The PDK used here is ASAP7 with modified .lib files: the timing, capacitance and power values were changed, while the .lef, .gds and wire RC files are unchanged. All results below are for the modified .lib, and differ from what the original PDK gives.

### src/rtl/register_dump_tx_pkg.sv
`default_nettype none
// +---------------------------------------------------------------------------+
// | register_dump_tx_pkg : state encoding and byte-order helper for the dump   |
// | Rev 1.0                                                                    |
// +---------------------------------------------------------------------------+
package register_dump_tx_pkg;

  typedef enum logic [2:0] {
    IDLE = 3'd0,
    SEND = 3'd1,
    WAIT = 3'd2,
    NEXT = 3'd3,
    FIN  = 3'd4
  } state_t;

  localparam logic [7:0]  HEADER_BYTE_DEFAULT = 8'hA5;
  localparam int unsigned REG_WIDTH           = 32;

  // Bit offset of data byte j: registers in ascending order, MSB first within each.
  function automatic int unsigned byte_offset(int unsigned j, int unsigned bpr);
    return REG_WIDTH * (j / bpr) + 8 * (bpr - 1 - (j % bpr));
  endfunction

endpackage
`default_nettype wire

### src/rtl/register_dump_tx_if.sv
`default_nettype none
// +---------------------------------------------------------------------------+
// | register_dump_tx_if : byte handshake between the dump reader and UART TX   |
// | Rev 1.0                                                                    |
// +---------------------------------------------------------------------------+
interface register_dump_tx_if;

  logic [7:0] tx_data;
  logic       tx_start;
  logic       tx_busy;
  logic       tx_done;

  modport master (
    output tx_data,
    output tx_start,
    input  tx_busy,
    input  tx_done
  );

  modport slave (
    input  tx_data,
    input  tx_start,
    output tx_busy,
    output tx_done
  );

endinterface
`default_nettype wire

### src/rtl/register_dump_tx_mux.sv
`default_nettype none
// +---------------------------------------------------------------------------+
// | dump_byte_mux : combinational pick of data byte j from the snapshot        |
// | Rev 1.0                                                                    |
// +---------------------------------------------------------------------------+
module dump_byte_mux
  import register_dump_tx_pkg::*;
#(
  parameter int unsigned NUM_REGS      = 32,
  parameter int unsigned BYTES_PER_REG = 4
) (
  input  logic [NUM_REGS*REG_WIDTH-1:0] snapshot,
  input  logic [15:0]                   byte_idx,
  output logic [7:0]                    byte_o
);

  localparam int unsigned NUM_BYTES = NUM_REGS * BYTES_PER_REG;

  logic [7:0] w_bytes [NUM_BYTES];

  for (genvar j = 0; j < NUM_BYTES; j++) begin : g_bytes
    assign w_bytes[j] = snapshot[byte_offset(j, BYTES_PER_REG) +: 8];
  end

  // Out-of-range indices (e.g. while the header is current) read as zero.
  always_comb begin
    byte_o = 8'h00;
    for (int j = 0; j < NUM_BYTES; j++) begin
      if (byte_idx == 16'(j)) begin
        byte_o = w_bytes[j];
      end
    end
  end

endmodule
`default_nettype wire

### src/rtl/register_dump_tx.sv
`default_nettype none
// +---------------------------------------------------------------------------+
// | register_dump_tx : snapshots the register dump bus and streams it to UART  |
// | Rev 1.0                                                                    |
// +---------------------------------------------------------------------------+
module register_dump_tx
  import register_dump_tx_pkg::*;
#(
  parameter int unsigned NUM_REGS      = 32,
  parameter int unsigned BYTES_PER_REG = 4,
  parameter int unsigned SEND_HEADER   = 1,
  parameter logic [7:0]  HEADER_BYTE   = HEADER_BYTE_DEFAULT
) (
  input  logic                          clock,
  input  logic                          reset_n,
  input  logic                          start,
  input  logic                          abort,
  input  logic [NUM_REGS*REG_WIDTH-1:0] registros,
  register_dump_tx_if.master            tx,
  output logic                          busy,
  output logic                          done
);

  localparam int unsigned NUM_BYTES = NUM_REGS * BYTES_PER_REG;
  localparam logic [15:0] LAST_IDX  = 16'(NUM_BYTES + SEND_HEADER - 1);

  state_t                        state_q, state_d;
  logic [15:0]                   idx_q, idx_d;
  logic [NUM_REGS*REG_WIDTH-1:0] snap_q, snap_d;
  logic [7:0]                    tx_data_q, tx_data_d;
  logic                          tx_start_q, tx_start_d;
  logic                          busy_q, busy_d;
  logic                          done_q, done_d;

  logic [15:0] w_data_idx;
  logic [7:0]  w_data_byte;
  logic [7:0]  w_cur_byte;

  assign w_data_idx = idx_q - 16'(SEND_HEADER);

  dump_byte_mux #(
    .NUM_REGS      (NUM_REGS),
    .BYTES_PER_REG (BYTES_PER_REG)
  ) u_byte_mux (
    .snapshot (snap_q),
    .byte_idx (w_data_idx),
    .byte_o   (w_data_byte)
  );

  assign w_cur_byte = ((SEND_HEADER != 0) && (idx_q == 16'd0)) ? HEADER_BYTE : w_data_byte;

  always_comb begin
    state_d    = state_q;
    idx_d      = idx_q;
    snap_d     = snap_q;
    tx_data_d  = tx_data_q;
    tx_start_d = 1'b0;
    busy_d     = busy_q;
    done_d     = 1'b0;

    case (state_q)
      IDLE: begin
        if (start && !abort) begin
          snap_d  = registros;
          busy_d  = 1'b1;
          idx_d   = 16'd0;
          state_d = SEND;
        end
      end
      SEND: begin
        if (!tx.tx_busy) begin
          tx_data_d  = w_cur_byte;
          tx_start_d = 1'b1;
          state_d    = WAIT;
        end
      end
      WAIT: begin
        if (tx.tx_done) begin
          state_d = NEXT;
        end
      end
      NEXT: begin
        // done/busy are registered here so they are visible during FIN.
        if (idx_q == LAST_IDX) begin
          done_d  = 1'b1;
          busy_d  = 1'b0;
          state_d = FIN;
        end else begin
          idx_d   = idx_q + 16'd1;
          state_d = SEND;
        end
      end
      FIN: begin
        state_d = IDLE;
      end
      default: begin
        state_d = IDLE;
      end
    endcase

    // Cancel outranks every other transition; the UART finishes its byte alone.
    if (abort && (state_q != IDLE)) begin
      state_d    = IDLE;
      busy_d     = 1'b0;
      tx_start_d = 1'b0;
      done_d     = 1'b0;
    end
  end

  always_ff @(posedge clock or negedge reset_n) begin
    if (!reset_n) begin
      state_q    <= IDLE;
      idx_q      <= 16'd0;
      snap_q     <= '0;
      tx_data_q  <= 8'h00;
      tx_start_q <= 1'b0;
      busy_q     <= 1'b0;
      done_q     <= 1'b0;
    end else begin
      state_q    <= state_d;
      idx_q      <= idx_d;
      snap_q     <= snap_d;
      tx_data_q  <= tx_data_d;
      tx_start_q <= tx_start_d;
      busy_q     <= busy_d;
      done_q     <= done_d;
    end
  end

  assign tx.tx_data  = tx_data_q;
  assign tx.tx_start = tx_start_q;
  assign busy        = busy_q;
  assign done        = done_q;

endmodule
`default_nettype wire

### src/flat_wrapper.sv
// flat-port wrapper written by rule: the top's interface ports become plain ports
module register_dump_tx_flat import register_dump_tx_pkg::*;
#(
  parameter int unsigned NUM_REGS      = 32,
  parameter int unsigned BYTES_PER_REG = 4,
  parameter int unsigned SEND_HEADER   = 1,
  parameter logic [7:0]  HEADER_BYTE   = HEADER_BYTE_DEFAULT
)
  (clock, reset_n, start, abort, registros, busy, done, tx_tx_data, tx_tx_start, tx_tx_busy, tx_tx_done);
  register_dump_tx_if tx_i ();
  input  logic clock;
  input  logic reset_n;
  input  logic start;
  input  logic abort;
  input  logic [NUM_REGS*REG_WIDTH-1:0] registros;
  output logic busy;
  output logic done;
  output wire logic [$bits(tx_i.tx_data)-1:0] tx_tx_data;
  output wire logic [$bits(tx_i.tx_start)-1:0] tx_tx_start;
  input wire logic [$bits(tx_i.tx_busy)-1:0] tx_tx_busy;
  input wire logic [$bits(tx_i.tx_done)-1:0] tx_tx_done;
  assign tx_tx_data = tx_i.tx_data;
  assign tx_tx_start = tx_i.tx_start;
  assign tx_i.tx_busy = tx_tx_busy;
  assign tx_i.tx_done = tx_tx_done;
  register_dump_tx #(.NUM_REGS(NUM_REGS), .BYTES_PER_REG(BYTES_PER_REG), .SEND_HEADER(SEND_HEADER), .HEADER_BYTE(HEADER_BYTE)) u_core (.clock(clock), .reset_n(reset_n), .start(start), .abort(abort), .registros(registros), .tx(tx_i), .busy(busy), .done(done));
endmodule
### config.mk
export PLATFORM = asap7
export DESIGN_NAME = register_dump_tx_flat
export DESIGN_NICKNAME = d
export VERILOG_FILES = /design/src/rtl/register_dump_tx_pkg.sv /design/src/rtl/register_dump_tx_if.sv /design/src/rtl/register_dump_tx_mux.sv /design/src/rtl/register_dump_tx.sv /design/src/flat_wrapper.sv
export SDC_FILE = /design/constraint.sdc
export NUM_CORES = 2
export LEC_CHECK = 0
export ABC_CLOCK_PERIOD_IN_PS = 550
export BUFFER_PORTS_ARGS = -buffer_cell BUFx4_ASAP7_75t_R
export CAP_MARGIN = 20
export CORE_ASPECT_RATIO = 1.2
export CORE_MARGIN = 1
export CORE_UTILIZATION = 53
export CORNER = TC
export DETAILED_ROUTE_END_ITERATION = 16
export GPL_ROUTABILITY_DRIVEN = 0
export PLACE_DENSITY = 0.8
export SLEW_MARGIN = 10
export SYNTH_ARGS = -nofsm -noshare
export SYNTH_HDL_FRONTEND = slang
export SYNTH_HIERARCHICAL = 1
export SYNTH_MINIMUM_KEEP_SIZE = 0
export SYNTH_SLANG_ARGS = --single-unit
export TC_NLDM_LIB_FILES = /design/modified/asap7sc7p5t_AO_RVT_TT_nldm_211120.lib /design/modified/asap7sc7p5t_INVBUF_RVT_TT_nldm_220122.lib /design/modified/asap7sc7p5t_OA_RVT_TT_nldm_211120.lib /design/modified/asap7sc7p5t_SIMPLE_RVT_TT_nldm_211120.lib /design/modified/asap7sc7p5t_SEQ_RVT_TT_nldm_220123.lib
### constraint.sdc
# times in ps, capacitances in fF
create_clock -name clock -period 550 [get_ports clock]
set_input_delay 82.5 -clock clock [delete_from_list [all_inputs] [get_ports clock]]
set_output_delay 82.5 -clock clock [all_outputs]
set_load 5 [all_outputs]
### asap7_excerpts/config.mk
# From asap7/config.mk (excerpt)
# The design's config.mk overrides what is set with ?=.
export DONT_USE_CELLS          = *x1p*_ASAP7* *xp*_ASAP7*
export DONT_USE_CELLS          += SDF* ICG*
export MIN_ROUTING_LAYER       ?= M2
export MIN_CLK_ROUTING_LAYER   ?= M4
export MAX_ROUTING_LAYER       ?= M7
### asap7_excerpts/tech.lef
# From asap7/lef/asap7_tech_1x_201209.lef (excerpt)
LAYER M1
  TYPE ROUTING ;
  DIRECTION VERTICAL ;
  PITCH 0.036 ;
  WIDTH 0.018 ;
END M1
LAYER M2
  TYPE ROUTING ;
  DIRECTION HORIZONTAL ;
  WIDTH 0.018 ;
  PITCH 0.045 0.036 ;
END M2
LAYER M3
  TYPE ROUTING ;
  DIRECTION VERTICAL ;
  PITCH 0.036 ;
  WIDTH 0.018 ;
END M3
LAYER M4
  TYPE ROUTING ;
  DIRECTION HORIZONTAL ;
  PITCH 0.048 ;
  WIDTH 0.024 ;
END M4
LAYER M5
  TYPE ROUTING ;
  DIRECTION VERTICAL ;
  PITCH 0.048 ;
  WIDTH 0.024 ;
END M5
LAYER M6
  TYPE ROUTING ;
  DIRECTION HORIZONTAL ;
  PITCH 0.064 ;
  WIDTH 0.032 ;
END M6
LAYER M7
  TYPE ROUTING ;
  DIRECTION VERTICAL ;
  PITCH 0.064 ;
  WIDTH 0.032 ;
  TYPE ROUTING ;
  DIRECTION VERTICAL ;
END M7
# From asap7/lef/asap7sc7p5t_28_R_1x_220121a.lef (excerpt)
SITE asap7sc7p5t
  CLASS CORE ;
  SIZE 0.054 BY 0.270 ;
END asap7sc7p5t
### asap7_excerpts/setRC.tcl
# From asap7/setRC.tcl (excerpt)
# Resistance in kohm and capacitance in fF, per um of wire. Final timing uses extracted values instead.
set_layer_rc -layer M2 -resistance 4.62311E-02 -capacitance 1.84542E-01
set_layer_rc -layer M3 -resistance 3.63251E-02 -capacitance 1.53955E-01
set_layer_rc -layer M4 -resistance 2.03083E-02 -capacitance 1.89434E-01
set_layer_rc -layer M5 -resistance 1.93005E-02 -capacitance 1.71593E-01
set_layer_rc -layer M6 -resistance 1.18619E-02 -capacitance 1.76146E-01
set_layer_rc -layer M7 -resistance 1.25311E-02 -capacitance 1.47030E-01
set_wire_rc -signal -resistance 3.23151E-02 -capacitance 1.73323E-01
set_wire_rc -clock -resistance 5.13971E-02 -capacitance 1.44549E-01
### asap7_excerpts/modified/cells.lib
/* modified .lib: these are not the original PDK's values */
/* Excerpt of the modified library that the flow read. It holds, for a selection of cell families,
   the type with the most total area after synthesis. Some cells of the worst setup path after
   layout are included. Some of that path's arcs have their delay table, with only the index points
   near the path's slews and loads. Of an arc's conditions, only those that set its delay on the
   path are kept. Further tables are examples, with their first few index points only. All files
   have the units and conditions of the first. Other cells, attributes and tables are omitted. */
/* /design/modified/asap7sc7p5t_AO_RVT_TT_nldm_211120.lib (modified) */
library (asap7sc7p5t_AO_RVT_TT_nldm_211120) {
  delay_model : table_lookup;
  capacitive_load_unit (1,ff);
  leakage_power_unit : "1pW";
  time_unit : "1ps";
  voltage_unit : "1V";
  nom_voltage : 0.7;
  lu_table_template (delay_template_7x7_x1) {
    variable_1 : input_net_transition;
    variable_2 : total_output_net_capacitance;
  }
  power_lut_template (power_template_7x7_x1) {
    variable_1 : input_transition_time;
    variable_2 : total_output_net_capacitance;
  }
  cell (AO21x1_ASAP7_75t_R) {
    area : 0.08748;
    leakage_power () {
      value : 207.479;
    }
    pin (Y) {
      direction : output;
      function : "(A1 * A2) + (B)";
      max_capacitance : 46.08;
      timing () {
        related_pin : "A1";
        timing_sense : positive_unate;
        timing_type : combinational;
        cell_fall (delay_template_7x7_x1) {
          index_1 ("5, 10, 20");
          index_2 ("0.72, 1.44, 2.88, 5.76");
          values ( \
            "11.4278, 13.1897, 16.2399, 21.8489", \
            "12.2777, 14.0419, 17.0978, 22.7082", \
            "14.1678, 15.9252, 18.9829, 24.6031" \
          );
        }
      }
      internal_power () {
        related_pin : "B";
        when : "(!A1 * !A2)";
        rise_power (power_template_7x7_x1) {
          index_1 ("5, 10, 20");
          index_2 ("0.72, 1.44, 2.88");
          values ( \
            "0.0899541, 0.0935621, 0.0965161", \
            "0.0862517, 0.0896559, 0.0927184", \
            "0.082624, 0.0854931, 0.0893578" \
          );
        }
      }
    }
    pin (A1) {
      direction : input;
      capacitance : 0.606067;
    }
    pin (A2) {
      direction : input;
      capacitance : 0.621322;
    }
    pin (B) {
      direction : input;
      capacitance : 0.622103;
    }
  }
}
/* /design/modified/asap7sc7p5t_INVBUF_RVT_TT_nldm_220122.lib (modified) */
library (asap7sc7p5t_INVBUF_RVT_TT_nldm_211120) {
  lu_table_template (delay_template_7x7_x1) {
    variable_1 : input_net_transition;
    variable_2 : total_output_net_capacitance;
  }
  cell (BUFx2_ASAP7_75t_R) {
    area : 0.0729;
    leakage_power () {
      value : 249.66;
    }
    pin (Y) {
      direction : output;
      function : "A";
      max_capacitance : 92.16;
    }
    pin (A) {
      direction : input;
      capacitance : 0.454137;
    }
  }
  cell (BUFx6f_ASAP7_75t_R) {
    area : 0.1458;
    pin (Y) {
      direction : output;
      function : "A";
      max_capacitance : 184.32;
      timing () {
        related_pin : "A";
        timing_sense : positive_unate;
        timing_type : combinational;
        cell_fall (delay_template_7x7_x1) {
          index_1 ("5, 10, 20, 40");
          index_2 ("2.88, 5.76, 11.52");
          values ( \
            "11.5747, 13.2161, 15.9608", \
            "12.9106, 14.5534, 17.3036", \
            "15.5201, 17.1396, 19.8901", \
            "19.9098, 21.6097, 24.4557" \
          );
        }
      }
    }
    pin (A) {
      direction : input;
      capacitance : 1.02244;
    }
  }
  cell (INVx1_ASAP7_75t_R) {
    area : 0.04374;
    leakage_power () {
      value : 52.182;
    }
    pin (Y) {
      direction : output;
      function : "!A";
      max_capacitance : 46.08;
      timing () {
        related_pin : "A";
        timing_sense : negative_unate;
        timing_type : combinational;
        cell_rise (delay_template_7x7_x1) {
          index_1 ("5, 10, 20");
          index_2 ("0.72, 1.44");
          values ( \
            "4.76593, 6.79046", \
            "6.00256, 8.01497", \
            "7.99931, 10.5353" \
          );
        }
      }
    }
    pin (A) {
      direction : input;
      capacitance : 0.731515;
    }
  }
}
/* /design/modified/asap7sc7p5t_OA_RVT_TT_nldm_211120.lib (modified) */
library (asap7sc7p5t_OA_RVT_TT_nldm_211120) {
  lu_table_template (delay_template_7x7_x1) {
    variable_1 : input_net_transition;
    variable_2 : total_output_net_capacitance;
  }
  cell (OA21x2_ASAP7_75t_R) {
    area : 0.10206;
    leakage_power () {
      value : 352.088;
    }
    pin (Y) {
      direction : output;
      function : "(A1 * B) + (A2 * B)";
      max_capacitance : 92.16;
      timing () {
        related_pin : "A1";
        timing_sense : positive_unate;
        timing_type : combinational;
        cell_fall (delay_template_7x7_x1) {
          index_1 ("5, 10");
          index_2 ("1.44, 2.88");
          values ( \
            "12.8839, 14.7666", \
            "13.5631, 15.4405" \
          );
        }
      }
    }
    pin (A1) {
      direction : input;
      capacitance : 0.64898;
    }
    pin (A2) {
      direction : input;
      capacitance : 0.684322;
    }
    pin (B) {
      direction : input;
      capacitance : 0.670005;
    }
  }
}
/* /design/modified/asap7sc7p5t_SIMPLE_RVT_TT_nldm_211120.lib (modified) */
library (asap7sc7p5t_SIMPLE_RVT_TT_nldm_211120) {
  lu_table_template (delay_template_7x7_x1) {
    variable_1 : input_net_transition;
    variable_2 : total_output_net_capacitance;
  }
  power_lut_template (power_template_7x7_x1) {
    variable_1 : input_transition_time;
    variable_2 : total_output_net_capacitance;
  }
  cell (AND2x2_ASAP7_75t_R) {
    area : 0.08748;
    leakage_power () {
      value : 253.138;
    }
    pin (Y) {
      direction : output;
      function : "(A * B)";
      max_capacitance : 92.16;
      internal_power () {
        related_pin : "B";
        rise_power (power_template_7x7_x1) {
          index_1 ("5, 10");
          index_2 ("1.44, 2.88, 5.76");
          values ( \
            "0.145331, 0.15191, 0.158647", \
            "0.142523, 0.149031, 0.155922" \
          );
        }
      }
    }
    pin (A) {
      direction : input;
      capacitance : 0.633157;
    }
    pin (B) {
      direction : input;
      capacitance : 0.689482;
    }
  }
  cell (AND3x4_ASAP7_75t_R) {
    area : 0.20412;
    pin (Y) {
      direction : output;
      function : "(A * B * C)";
      max_capacitance : 184.32;
      timing () {
        related_pin : "C";
        timing_sense : positive_unate;
        timing_type : combinational;
        cell_rise (delay_template_7x7_x1) {
          index_1 ("5, 10");
          index_2 ("2.88, 5.76");
          values ( \
            "18.4673, 21.2556", \
            "19.2705, 22.0645" \
          );
        }
      }
    }
    pin (A) {
      direction : input;
      capacitance : 1.30333;
    }
    pin (B) {
      direction : input;
      capacitance : 1.24822;
    }
    pin (C) {
      direction : input;
      capacitance : 1.29008;
    }
  }
  cell (NAND2x1_ASAP7_75t_R) {
    area : 0.08748;
    leakage_power () {
      value : 85.7614;
    }
    pin (Y) {
      direction : output;
      function : "(!A) + (!B)";
      max_capacitance : 46.08;
      timing () {
        related_pin : "A";
        timing_sense : negative_unate;
        timing_type : combinational;
        cell_rise (delay_template_7x7_x1) {
          index_1 ("5, 10, 20");
          index_2 ("0.72, 1.44");
          values ( \
            "8.92431, 11.4735", \
            "10.3995, 13.0324", \
            "13.5456, 16.1289" \
          );
        }
      }
    }
    pin (A) {
      direction : input;
      capacitance : 1.00008;
    }
    pin (B) {
      direction : input;
      capacitance : 1.00023;
    }
  }
  cell (NOR2x1_ASAP7_75t_R) {
    area : 0.08748;
    leakage_power () {
      value : 102.578;
    }
    pin (Y) {
      direction : output;
      function : "(!A * !B)";
      max_capacitance : 46.08;
      timing () {
        related_pin : "A";
        timing_sense : negative_unate;
        timing_type : combinational;
        cell_rise (delay_template_7x7_x1) {
          index_1 ("5, 10, 20");
          index_2 ("0.72, 1.44");
          values ( \
            "4.93795, 6.43068", \
            "5.73794, 7.24246", \
            "7.00809, 8.68223" \
          );
        }
      }
    }
    pin (A) {
      direction : input;
      capacitance : 0.931265;
    }
    pin (B) {
      direction : input;
      capacitance : 0.945977;
    }
  }
  cell (OR2x6_ASAP7_75t_R) {
    area : 0.17496;
    pin (Y) {
      direction : output;
      function : "(A) + (B)";
      max_capacitance : 184.32;
      timing () {
        related_pin : "B";
        timing_sense : positive_unate;
        timing_type : combinational;
        cell_fall (delay_template_7x7_x1) {
          index_1 ("5, 10");
          index_2 ("2.88, 5.76, 11.52");
          values ( \
            "12.6031, 13.9965, 16.2318", \
            "13.2852, 14.6784, 16.9094" \
          );
        }
      }
    }
    pin (A) {
      direction : input;
      capacitance : 1.1286;
    }
    pin (B) {
      direction : input;
      capacitance : 1.11324;
    }
  }
  cell (OR3x1_ASAP7_75t_R) {
    area : 0.08748;
    leakage_power () {
      value : 178.804;
    }
    pin (Y) {
      direction : output;
      function : "(A) + (B) + (C)";
      max_capacitance : 46.08;
    }
    pin (A) {
      direction : input;
      capacitance : 0.656575;
    }
    pin (B) {
      direction : input;
      capacitance : 0.613899;
    }
    pin (C) {
      direction : input;
      capacitance : 0.614216;
    }
  }
  cell (TIEHIx1_ASAP7_75t_R) {
    area : 0.04374;
    leakage_power () {
      value : 1.66598;
    }
    pin (H) {
      direction : output;
      function : "1";
    }
  }
  cell (XNOR2x2_ASAP7_75t_R) {
    area : 0.16038;
    leakage_power () {
      value : 253.095;
    }
    pin (Y) {
      direction : output;
      function : "(A * B) + (!A * !B)";
      max_capacitance : 92.16;
      timing () {
        related_pin : "A";
        timing_sense : negative_unate;
        timing_type : combinational;
        when : "!B";
        cell_fall (delay_template_7x7_x1) {
          index_1 ("5, 10");
          index_2 ("1.44, 2.88, 5.76");
          values ( \
            "24.9808, 27.6685, 32.0515", \
            "26.2205, 28.9074, 33.2899" \
          );
        }
      }
    }
    pin (A) {
      direction : input;
      capacitance : 1.12828;
    }
    pin (B) {
      direction : input;
      capacitance : 1.0908;
    }
  }
}
/* /design/modified/asap7sc7p5t_SEQ_RVT_TT_nldm_220123.lib (modified) */
library (asap7sc7p5t_SEQ_RVT_TT_nldm_220123) {
  lu_table_template (delay_template_7x7) {
    variable_1 : input_net_transition;
    variable_2 : total_output_net_capacitance;
  }
  power_lut_template (passive_power_template_7x1) {
    variable_1 : input_transition_time;
  }
  cell (DFFASRHQNx1_ASAP7_75t_R) {
    area : 0.37908;
    leakage_power () {
      value : 311.639;
    }
    pin (QN) {
      direction : output;
      function : "IQN";
      max_capacitance : 46.08;
      timing () {
        related_pin : "CLK";
        timing_sense : non_unate;
        timing_type : rising_edge;
        cell_rise (delay_template_7x7) {
          index_1 ("10, 20, 40");
          index_2 ("0.72, 1.44, 2.88");
          values ( \
            "25.4451, 27.9339, 32.0306", \
            "27.0557, 29.5528, 33.6451", \
            "29.7337, 32.2231, 36.3206" \
          );
        }
      }
    }
    pin (CLK) {
      direction : input;
      capacitance : 0.611027;
      internal_power () {
        when : "(!D * !RESETN * !SETN * !QN)";
        rise_power (passive_power_template_7x1) {
          index_1 ("5, 10");
          values ( \
            "0.226962, 0.224492" \
          );
        }
      }
    }
    pin (D) {
      direction : input;
      capacitance : 0.741416;
    }
    pin (RESETN) {
      direction : input;
      capacitance : 0.976523;
    }
    pin (SETN) {
      direction : input;
      capacitance : 1.42487;
    }
    ff (IQN,IQNN) {
      clear : "!SETN";
      clocked_on : "CLK";
      next_state : "!D";
      preset : "!RESETN";
    }
  }
}
Results with the modified .lib:
# Word level (Yosys, flattened, before mapping)
# Index checks and enable logic that the tools add are counted.
# totals
word_cells	309
input_bits	1030
latch_bits	0
rom_bits	0
mem_count	0
reg_bits	1054
out_inout_bits	11
ram_bits	0
# op_classes
n_mux	148
bitwise_logic	1
n_lt_le_gt_ge	0
n_shift	0
div	0
n_eq_ne	137
n_reduce_logical	14
n_mul	0
addsub	2
# ops
cell	n
$mux 8	129
$eq 16x7->1 const B	64
$eq 16x6->1 const B	32
$eq 16x5->1 const B	16
$eq 16x4->1 const B	8
$eq 16x3->1 const B	4
$eq 16x2->1 const B	2
$logic_not 16->1	2
$mux 16	2
$pmux 16 s2	1
$add 16x1->16 const B	1
$eq 16x1->1 const B	1
$eq 16x8->1 const B	1
$sub 16x1->16 const B	1
$mux 3	5
$pmux 3 s4	1
$mux 1	9
$reduce_and 3->1	3
$eq 3x2->1 const B	2
$ne 3x1->1 const B	2
$ne 3x2->1 const B	2
$reduce_bool 3->1	2
$reduce_and 2->1	2
$eq 3x1->1 const B	1
other kinds (8)	9

# Logic depth before layout (Yosys ltp)
# depth
depth_word	131
mapped_depth	34
mapped_depth_nobuf	30

# Hierarchy
# Netlist, hierarchy kept.
# by_module_without_submodules
module	cells_each	area_each_um2	n_inst	seq_area_each_um2
register_dump_tx	4521	658.681	1	399.550
dump_byte_mux	1838	189.146	1	0.000

# Least setup slack after synthesis
# No wires, ideal clock.
# synth_timing
path_kind	register to register
from	register u_core.idx_q[3]
to	register u_core.tx_data_q[7] (netlist: u_core/tx.tx_data[7])
period_less_slack_ps	585.9
setup_ps	3.5
path_slack_ps	-35.9
t_required_ps	546.5
arrival_ps	582.4
stages_incl_launch_ff	34
n_path_buf	3
path_cell_list	DFFASRHQNx1 BUFx6f AND5x2 AND2x2 AND5x1 AND2x2 XNOR2x2 OR5x1 BUFx2 NOR3x2 BUFx3 NAND2x1 AND5x1 OA211x2 OA211x2 OA211x2 OA21x2 OR3x1 AOI221x1 AOI21x1 OA21x2 OR5x1 AND4x1 OA21x2 OA21x2 OR4x1 AO222x2 OR4x1 AO222x2 OR5x1 OA211x2 OA222x2 AO21x2 OA21x2
# synth_between
elab_chain_cells	131
elab_cells_between_ends	259
cone_classes	1 x add/sub; 127 x eq/ne; 129 x mux; 2 x reduce/logical
# synth_rtl
item	line	source
start: declaration	register_dump_tx.sv:28	logic [15:0] idx_q, idx_d;
start signal: assignment	register_dump_tx.sv:121	idx_q <= idx_d;
$sub 16x1->16 (*)	register_dump_tx.sv:39	assign w_data_idx = idx_q - 16'(SEND_HEADER);
named net u_core.w_data_idx[15]	register_dump_tx.sv:35	logic [15:0] w_data_idx;
$logic_not 16->1	register_dump_tx_mux.sv:29	if (byte_idx == 16'(j)) begin
$mux 8 (127 in a row)	register_dump_tx_mux.sv:29	
$mux 8 (*)	register_dump_tx_mux.sv:29	
named net u_core.w_data_byte[7]	register_dump_tx.sv:36	logic [7:0] w_data_byte;
$mux 8 (*)	register_dump_tx.sv:50	assign w_cur_byte = ((SEND_HEADER != 0) && (idx_q == 16'd0)) ? HEADER_BYTE : w_data_byte;
end signal: assignment	register_dump_tx.sv:123	tx_data_q <= tx_data_d;
end: declaration	register_dump_tx.sv:30	logic [7:0] tx_data_q, tx_data_d;
# The timed path passes the listed nets; every way through them passes the cells marked *.
# A chain may end at the register's enable or synchronous reset.

# Worst setup path after layout
# layout_timing
from	register u_core.idx_q[0]
to	register u_core.tx_data_q[0] (netlist: u_core/tx.tx_data[0])
# Same word-level chain as after synthesis.

# The excerpt's cells in the synthesized netlist
# synth_cells_by_type
lib_cell	n	total_area_um2
DFFASRHQNx1	1054	399.550
AO21x1	1311	114.686
AND2x2	1175	102.789
INVx1	1091	47.720
OA21x2	217	22.147
BUFx2	277	20.193
NAND2x1	104	9.098
OR3x1	96	8.398
NOR2x1	84	7.348
XNOR2x2	13	2.085
BUFx6f	11	1.604
TIEHIx1	1	0.044
types not in the excerpt (39)	925	112.164
all cells	6359	847.827

# Worst setup path after layout, arc by arc
# With extracted wires. A load is pins plus wire; the timer also models wire resistance, so a delay can differ from the table's value at that load.
# layout_launch
path_kind	register to register
launch_clock_arrival_ps	68.2
# layout_path_arcs
lib_cell	pins	edge_in_out	input_wire_delay_ps	in_slew_ps	fanout	output_load_fF	arc_delay_ps	t_out_ps
DFFASRHQNx1	CLK to QN	rise to rise	0.0	12.4	2	2.11	30.1	98.3
AND5x2	E to Y	rise to rise	0.2	15.9	3	4.10	31.6	130.1
BUFx6f	A to Y	rise to rise	0.5	18.7	2	1.99	13.5	144.1
AND3x4	B to Y	rise to rise	0.1	5.5	3	2.75	17.8	162.0
AND3x4	C to Y	rise to rise	0.2	9.5	2	2.41	18.7	180.9
XNOR2x2	A to Y	rise to fall	0.2	8.8	2	1.59	26.1	207.2
OR5x2	A to Y	fall to fall	0.2	9.3	6	7.95	31.6	239.0
OR4x2	D to Y	fall to fall	1.9	24.0	5	5.21	28.4	269.3
BUFx6f	A to Y	fall to fall	1.9	17.5	7	6.91	16.8	287.9
BUFx6f	A to Y	fall to fall	0.8	9.9	2	2.53	12.6	301.4
OR2x6	B to Y	fall to fall	0.2	5.5	4	3.41	12.8	314.3
OA211x2	A2 to Y	fall to fall	0.3	6.4	1	0.81	16.3	331.0
(+9 left out)	--	--	--	--	--	--	--	--
OA21x2	A1 to Y	fall to fall	0.3	6.7	1	2.00	13.7	485.1
OA21x2	A1 to Y	fall to fall	0.5	7.6	1	1.66	13.4	499.0
OA21x2	A1 to Y	fall to fall	0.3	6.8	1	0.66	12.1	511.5
AO221x1	B1 to Y	fall to fall	0.1	4.6	1	0.67	15.4	526.9
AO21x1	A2 to Y	fall to fall	0.0	6.8	1	0.66	11.1	538.0
AO221x1	B1 to Y	fall to fall	0.1	5.4	1	1.71	18.2	556.3
AO221x1	B1 to Y	fall to fall	0.4	11.4	1	1.63	19.0	575.7
AO21x1	A1 to Y	fall to fall	0.3	11.0	1	1.92	15.1	591.0
AO221x1	B1 to Y	fall to fall	0.5	10.8	1	1.11	17.5	609.1
AO21x1	A1 to Y	fall to fall	0.2	8.7	1	0.67	11.9	621.2
AO32x1	B1 to Y	fall to fall	0.1	5.5	1	0.77	16.5	637.8
OA21x2	A1 to Y	fall to fall	0.1	7.6	1	0.78	12.4	650.2
# layout_path_end
arrival_ps	650.3
t_required_ps	610.4
path_slack_ps	-39.9

Results with the modified .lib:
==> results.py <==
metrics = {
    "status": {
        "status": "finished with violations",
        "violations": "setup timing",
    },
    "drt": {
        "drt-wirelength-per-cell_um": 3.21,
        "postRouteWirelength_um": 29200,
        "firstDrtPassIters": 6,
        "drc_errors": 0,
        "viasPerCell": 8.02,
        "ant_nets": 0,
        "vias": 72900,
        "drtIter0Drc": 2656,
    },
    "timing": {
        "fin_crit_ps": 590,
        "setup_viol_count_final": 8,
        "tightest_slew_ps": 311,
        "fin_skew_ps": 8.66,
        "worst_slack_ps": -39.9,
        "max_slew_margin_pct": 2.84,
        "holdWs_ps": 28.3,
        "period_share_pct": 107,
        "maxSlewViolCount": 0,
        "fmax_mhz": 1700,
        "rsz0062_at_grt": "yes",
        "final_hold_viol_count": 0,
    },
    "finish": {
        "finalInstanceArea_sq_um": 1070,
        "syn_to_final_growth_pct": 26.3,
        "drive_gt1_share_pct": 39.8,
        "nNetsFinal": 9666,
        "antenna_cells": 0,
    },
    "power": {
        "power.density_nw_per_um2": 8390,
        "finalPower_uw": 8980,
        "ir_worst_vdd_mv": 3.95,
        "leakagePower_uw": 1.56,
    },
    "clock_network": {
        "cts_buffers": 69,
        "clockBufferDepth": 3,
        "ctsRootBufferMaster": "BUFx16f",
        "cts_tree": "built",
        "cts_sinks": 1054,
        "htreeDepth": 3,
        "clk_pin_slew_ps": 13,
        "clock_latency_ps": 69,
    },
    "min_path": {
        "worst_hold_path_type": "in2async",
    },
    "critical_path": {
        "critical_path.max_stage_delay_ps": 32,
        "regToRegSetupSlack_ps": -40,
        "crit_fanout": 7,
        "critPathArrivalTime_ps": 650,
        "cp_slowest_cell": "OR5x2",
        "critical_path_class": "reg2reg",
        "startpoint_type": "flop",
        "end_kind": "flop",
        "cp.required_ps": 610,
    },
    "floorplanning": {
        "die_width_um": 38.5,
        "pin_count": 1041,
        "design.core.area_sq_um": 1580,
        "die_h_um": 45.8,
        "initial_core_util_pct": 53.5,
        "die_area_sq_um": 1760,
        "row_count": 161,
    },
    "grt": {
        "overflow": 0,
        "grt.total_usage_pct": 19.1,
        "grt_pass1_wl_um": 40600,
        "grt_pass1_vias": 62800,
        "grt_max_degree": 98,
    },
    "yosys": {
        "ys_seq_area_share_pct": 47.1,
        "synth.avg_cell_area_sq_um": 0.133,
        "yosysUniqueCellTypes": 51,
        "syn-instance-count": 6359,
        "synth_ff_type": "DFFASRHQNx1",
        "yosys_warnings": 34,
        "synthArstFlopShare_pct": 100,
        "netlist_area_sq_um": 848,
        "ys_ff_latch": 1054,
    },
    "place": {
        "dpl_cell_area_sq_um": 1030,
        "numPortBuffers": 1040,
        "dpl.hpwl_um": 23500,
    },
    "job": {
        "maxCapViolCount": 0,
    },
}
-- layer usage --
metal | global-route usage (%) | wire, um | up-vias
M2 | 41.1 | 7950 | 38400
M3 | 36.5 | 13200 | 8841
M1 | - | - | 24600
M4 | 11.6 | 6530 | 1046
M5 | 6.00 | 1520 | 40
M7 | 0.0904 | 23 | -
M6 | 0.00347 | 16 | 8
-- Yosys cell counts (2+ instances only) --
cell | instances | area, sq um
AND2x2 | 1175 | 103
AND3x1 | 53 | 4.64
AND4x1 | 46 | 4.69
AND5x1 | 9 | 1.05
AND5x2 | 4 | 1.17
AO21x1 | 1311 | 115
AO21x2 | 2 | 0.204
AO221x1 | 113 | 16.5
AO222x2 | 34 | 5.95
AO22x1 | 15 | 1.97
AO22x2 | 4 | 0.583
AO32x1 | 65 | 7.58
AOI211x1 | 3 | 0.525
AOI21x1 | 30 | 3.50
AOI221x1 | 4 | 0.816
BUFx2 | 277 | 20.2
BUFx3 | 70 | 6.12
BUFx4f | 4 | 0.467
BUFx6f | 11 | 1.60
DFFASRHQNx1 | 1054 | 400
INVx1 | 1091 | 47.7
NAND2x1 | 104 | 9.10
NAND3x1 | 2 | 0.321
NOR2x1 | 84 | 7.35
OA211x2 | 154 | 18.0
OA21x2 | 217 | 22.1
OA222x2 | 38 | 6.65
OA22x2 | 48 | 7.00
OA31x2 | 4 | 0.875
OAI21x1 | 29 | 3.38
OAI22x1 | 4 | 0.583
OR2x2 | 85 | 7.44
OR3x1 | 96 | 8.40
OR4x1 | 58 | 5.92
OR4x2 | 2 | 0.233
OR5x1 | 27 | 3.15
XNOR2x2 | 13 | 2.08
XOR2x2 | 6 | 0.962
-- worst max-delay path, delay by kind of cell (launching register included) --
family | cells | cell delay, ps
AND/OR/NAND/NOR | 7 | 153
XOR/XNOR | 1 | 26
buffers and inverters | 3 | 43
flip-flops | 1 | 30
AO/OA/AOI/OAI | 21 | 318
-- cells in the final DEF (no fill, tap or decap), types with 6 or more instances in the layout --
cell type | netlist | layout
AND2x2 | 1175 | 1173
AND3x1 | 53 | 51
AND4x1 | 46 | 46
AND5x1 | 9 | 8
AO21x1 | 1311 | 1306
AO21x2 | 2 | 7
AO221x1 | 113 | 113
AO222x2 | 34 | 34
AO22x1 | 15 | 15
AO32x1 | 65 | 65
AOI21x1 | 30 | 30
BUFx16f | 0 | 19
BUFx24 | 0 | 64
BUFx3 | 70 | 380
BUFx4 | 0 | 1039
BUFx5 | 0 | 14
BUFx6f | 11 | 88
DFFASRHQNx1 | 1054 | 1054
INVx1 | 1091 | 1090
INVx2 | 1 | 16
INVx4 | 0 | 10
NAND2x1 | 104 | 98
NAND2x2 | 0 | 6
NOR2x1 | 84 | 82
OA211x2 | 154 | 154
OA21x2 | 217 | 217
OA222x2 | 38 | 38
OA22x2 | 48 | 48
OAI21x1 | 29 | 29
OR2x2 | 85 | 83
OR3x1 | 96 | 95
OR4x1 | 58 | 55
OR5x1 | 27 | 25
TIEHIx1 | 1 | 1054
XNOR2x2 | 13 | 13
XOR2x2 | 6 | 6
-- state kept, by name, indices dropped and copies added (netlist names) --
| name | count |
|---|---|
| u_core/busy | 1 |
| u_core/snap_q | 1024 |
| u_core/tx.tx_start | 1 |
| u_core/done | 1 |
| u_core/idx_q | 16 |
| u_core/state_q | 3 |
| u_core/tx.tx_data | 8 |
-- power by group --
part / total (uW) / switching (uW) / internal [uW] / leakage (uW)
Sequential: 3570 / 375 / 3190 / 0.192
Combinational: 3360 / 2170 / 1190 / 1.26
Clock: 2060 / 1000 / 1050 / 0.107
-- per-stage QoR --
step,setup slack (ps),instances,util (%),setup TNS (ps)
detailed placement,-38.9,8951,64.9,-237
floorplan,-8.20,7412,-,-11.2
global route,-38.6,9093,67.6,-260
finish,-39.9,9093,67.6,-258
CTS,-31.0,9080,67.5,-195
global placement,-36.3,8950,64.9,-207
-- path summary, 6_finish.rpt --
kind                                                    from                          endpoint  cells after the start
worst max-delay path             u_core/idx_q[0]$_DFFE_PN0P_  u_core/tx.tx_data[0]$_DFFE_PN0P_                     32
worst min-delay path                                 reset_n    u_core/snap_q[433]$_DFFE_PN0P_                      1
worst max register to register   u_core/idx_q[0]$_DFFE_PN0P_  u_core/tx.tx_data[0]$_DFFE_PN0P_                     32
worst min register to register  u_core/idx_q[15]$_DFFE_PN0P_      u_core/idx_q[15]$_DFFE_PN0P_                      1
max in group asynchronous                            reset_n    u_core/snap_q[823]$_DFFE_PN0P_                      3
min in group clock              u_core/idx_q[15]$_DFFE_PN0P_      u_core/idx_q[15]$_DFFE_PN0P_                      1
-- logic make-up after synthesis --
family	Yosys count	share of synthesized area, %
other	1	0.00516
AO/OA/AOI/OAI	2079	25.0
XOR/XNOR	20	0.380
flip-flops	1054	47.1
buffers and inverters	1454	8.98
AND/OR/NAND/NOR	1751	18.5
-- layout make-up --
class                   count  area (sq um)
inverters                1092          47.8
repair buffers           1515           154
well taps                 403          11.8
fillers                  7975           513
tie cells                1054          46.1
clock inverters            30          3.53
flip-flops and latches   1054           400
clock buffers              95          35.1
multi-input cells        3850           373
-- what timing repair did --
action / CTS / global route
gates resized for setup: 34 / 17
hold buffers: 0 / 0
setup endpoints to repair: 8 / 8
cloned: 0 / 0
setup buffers: 4 / 12
pin swaps: 24 / 48
Power figures use the tool's default switching activity.
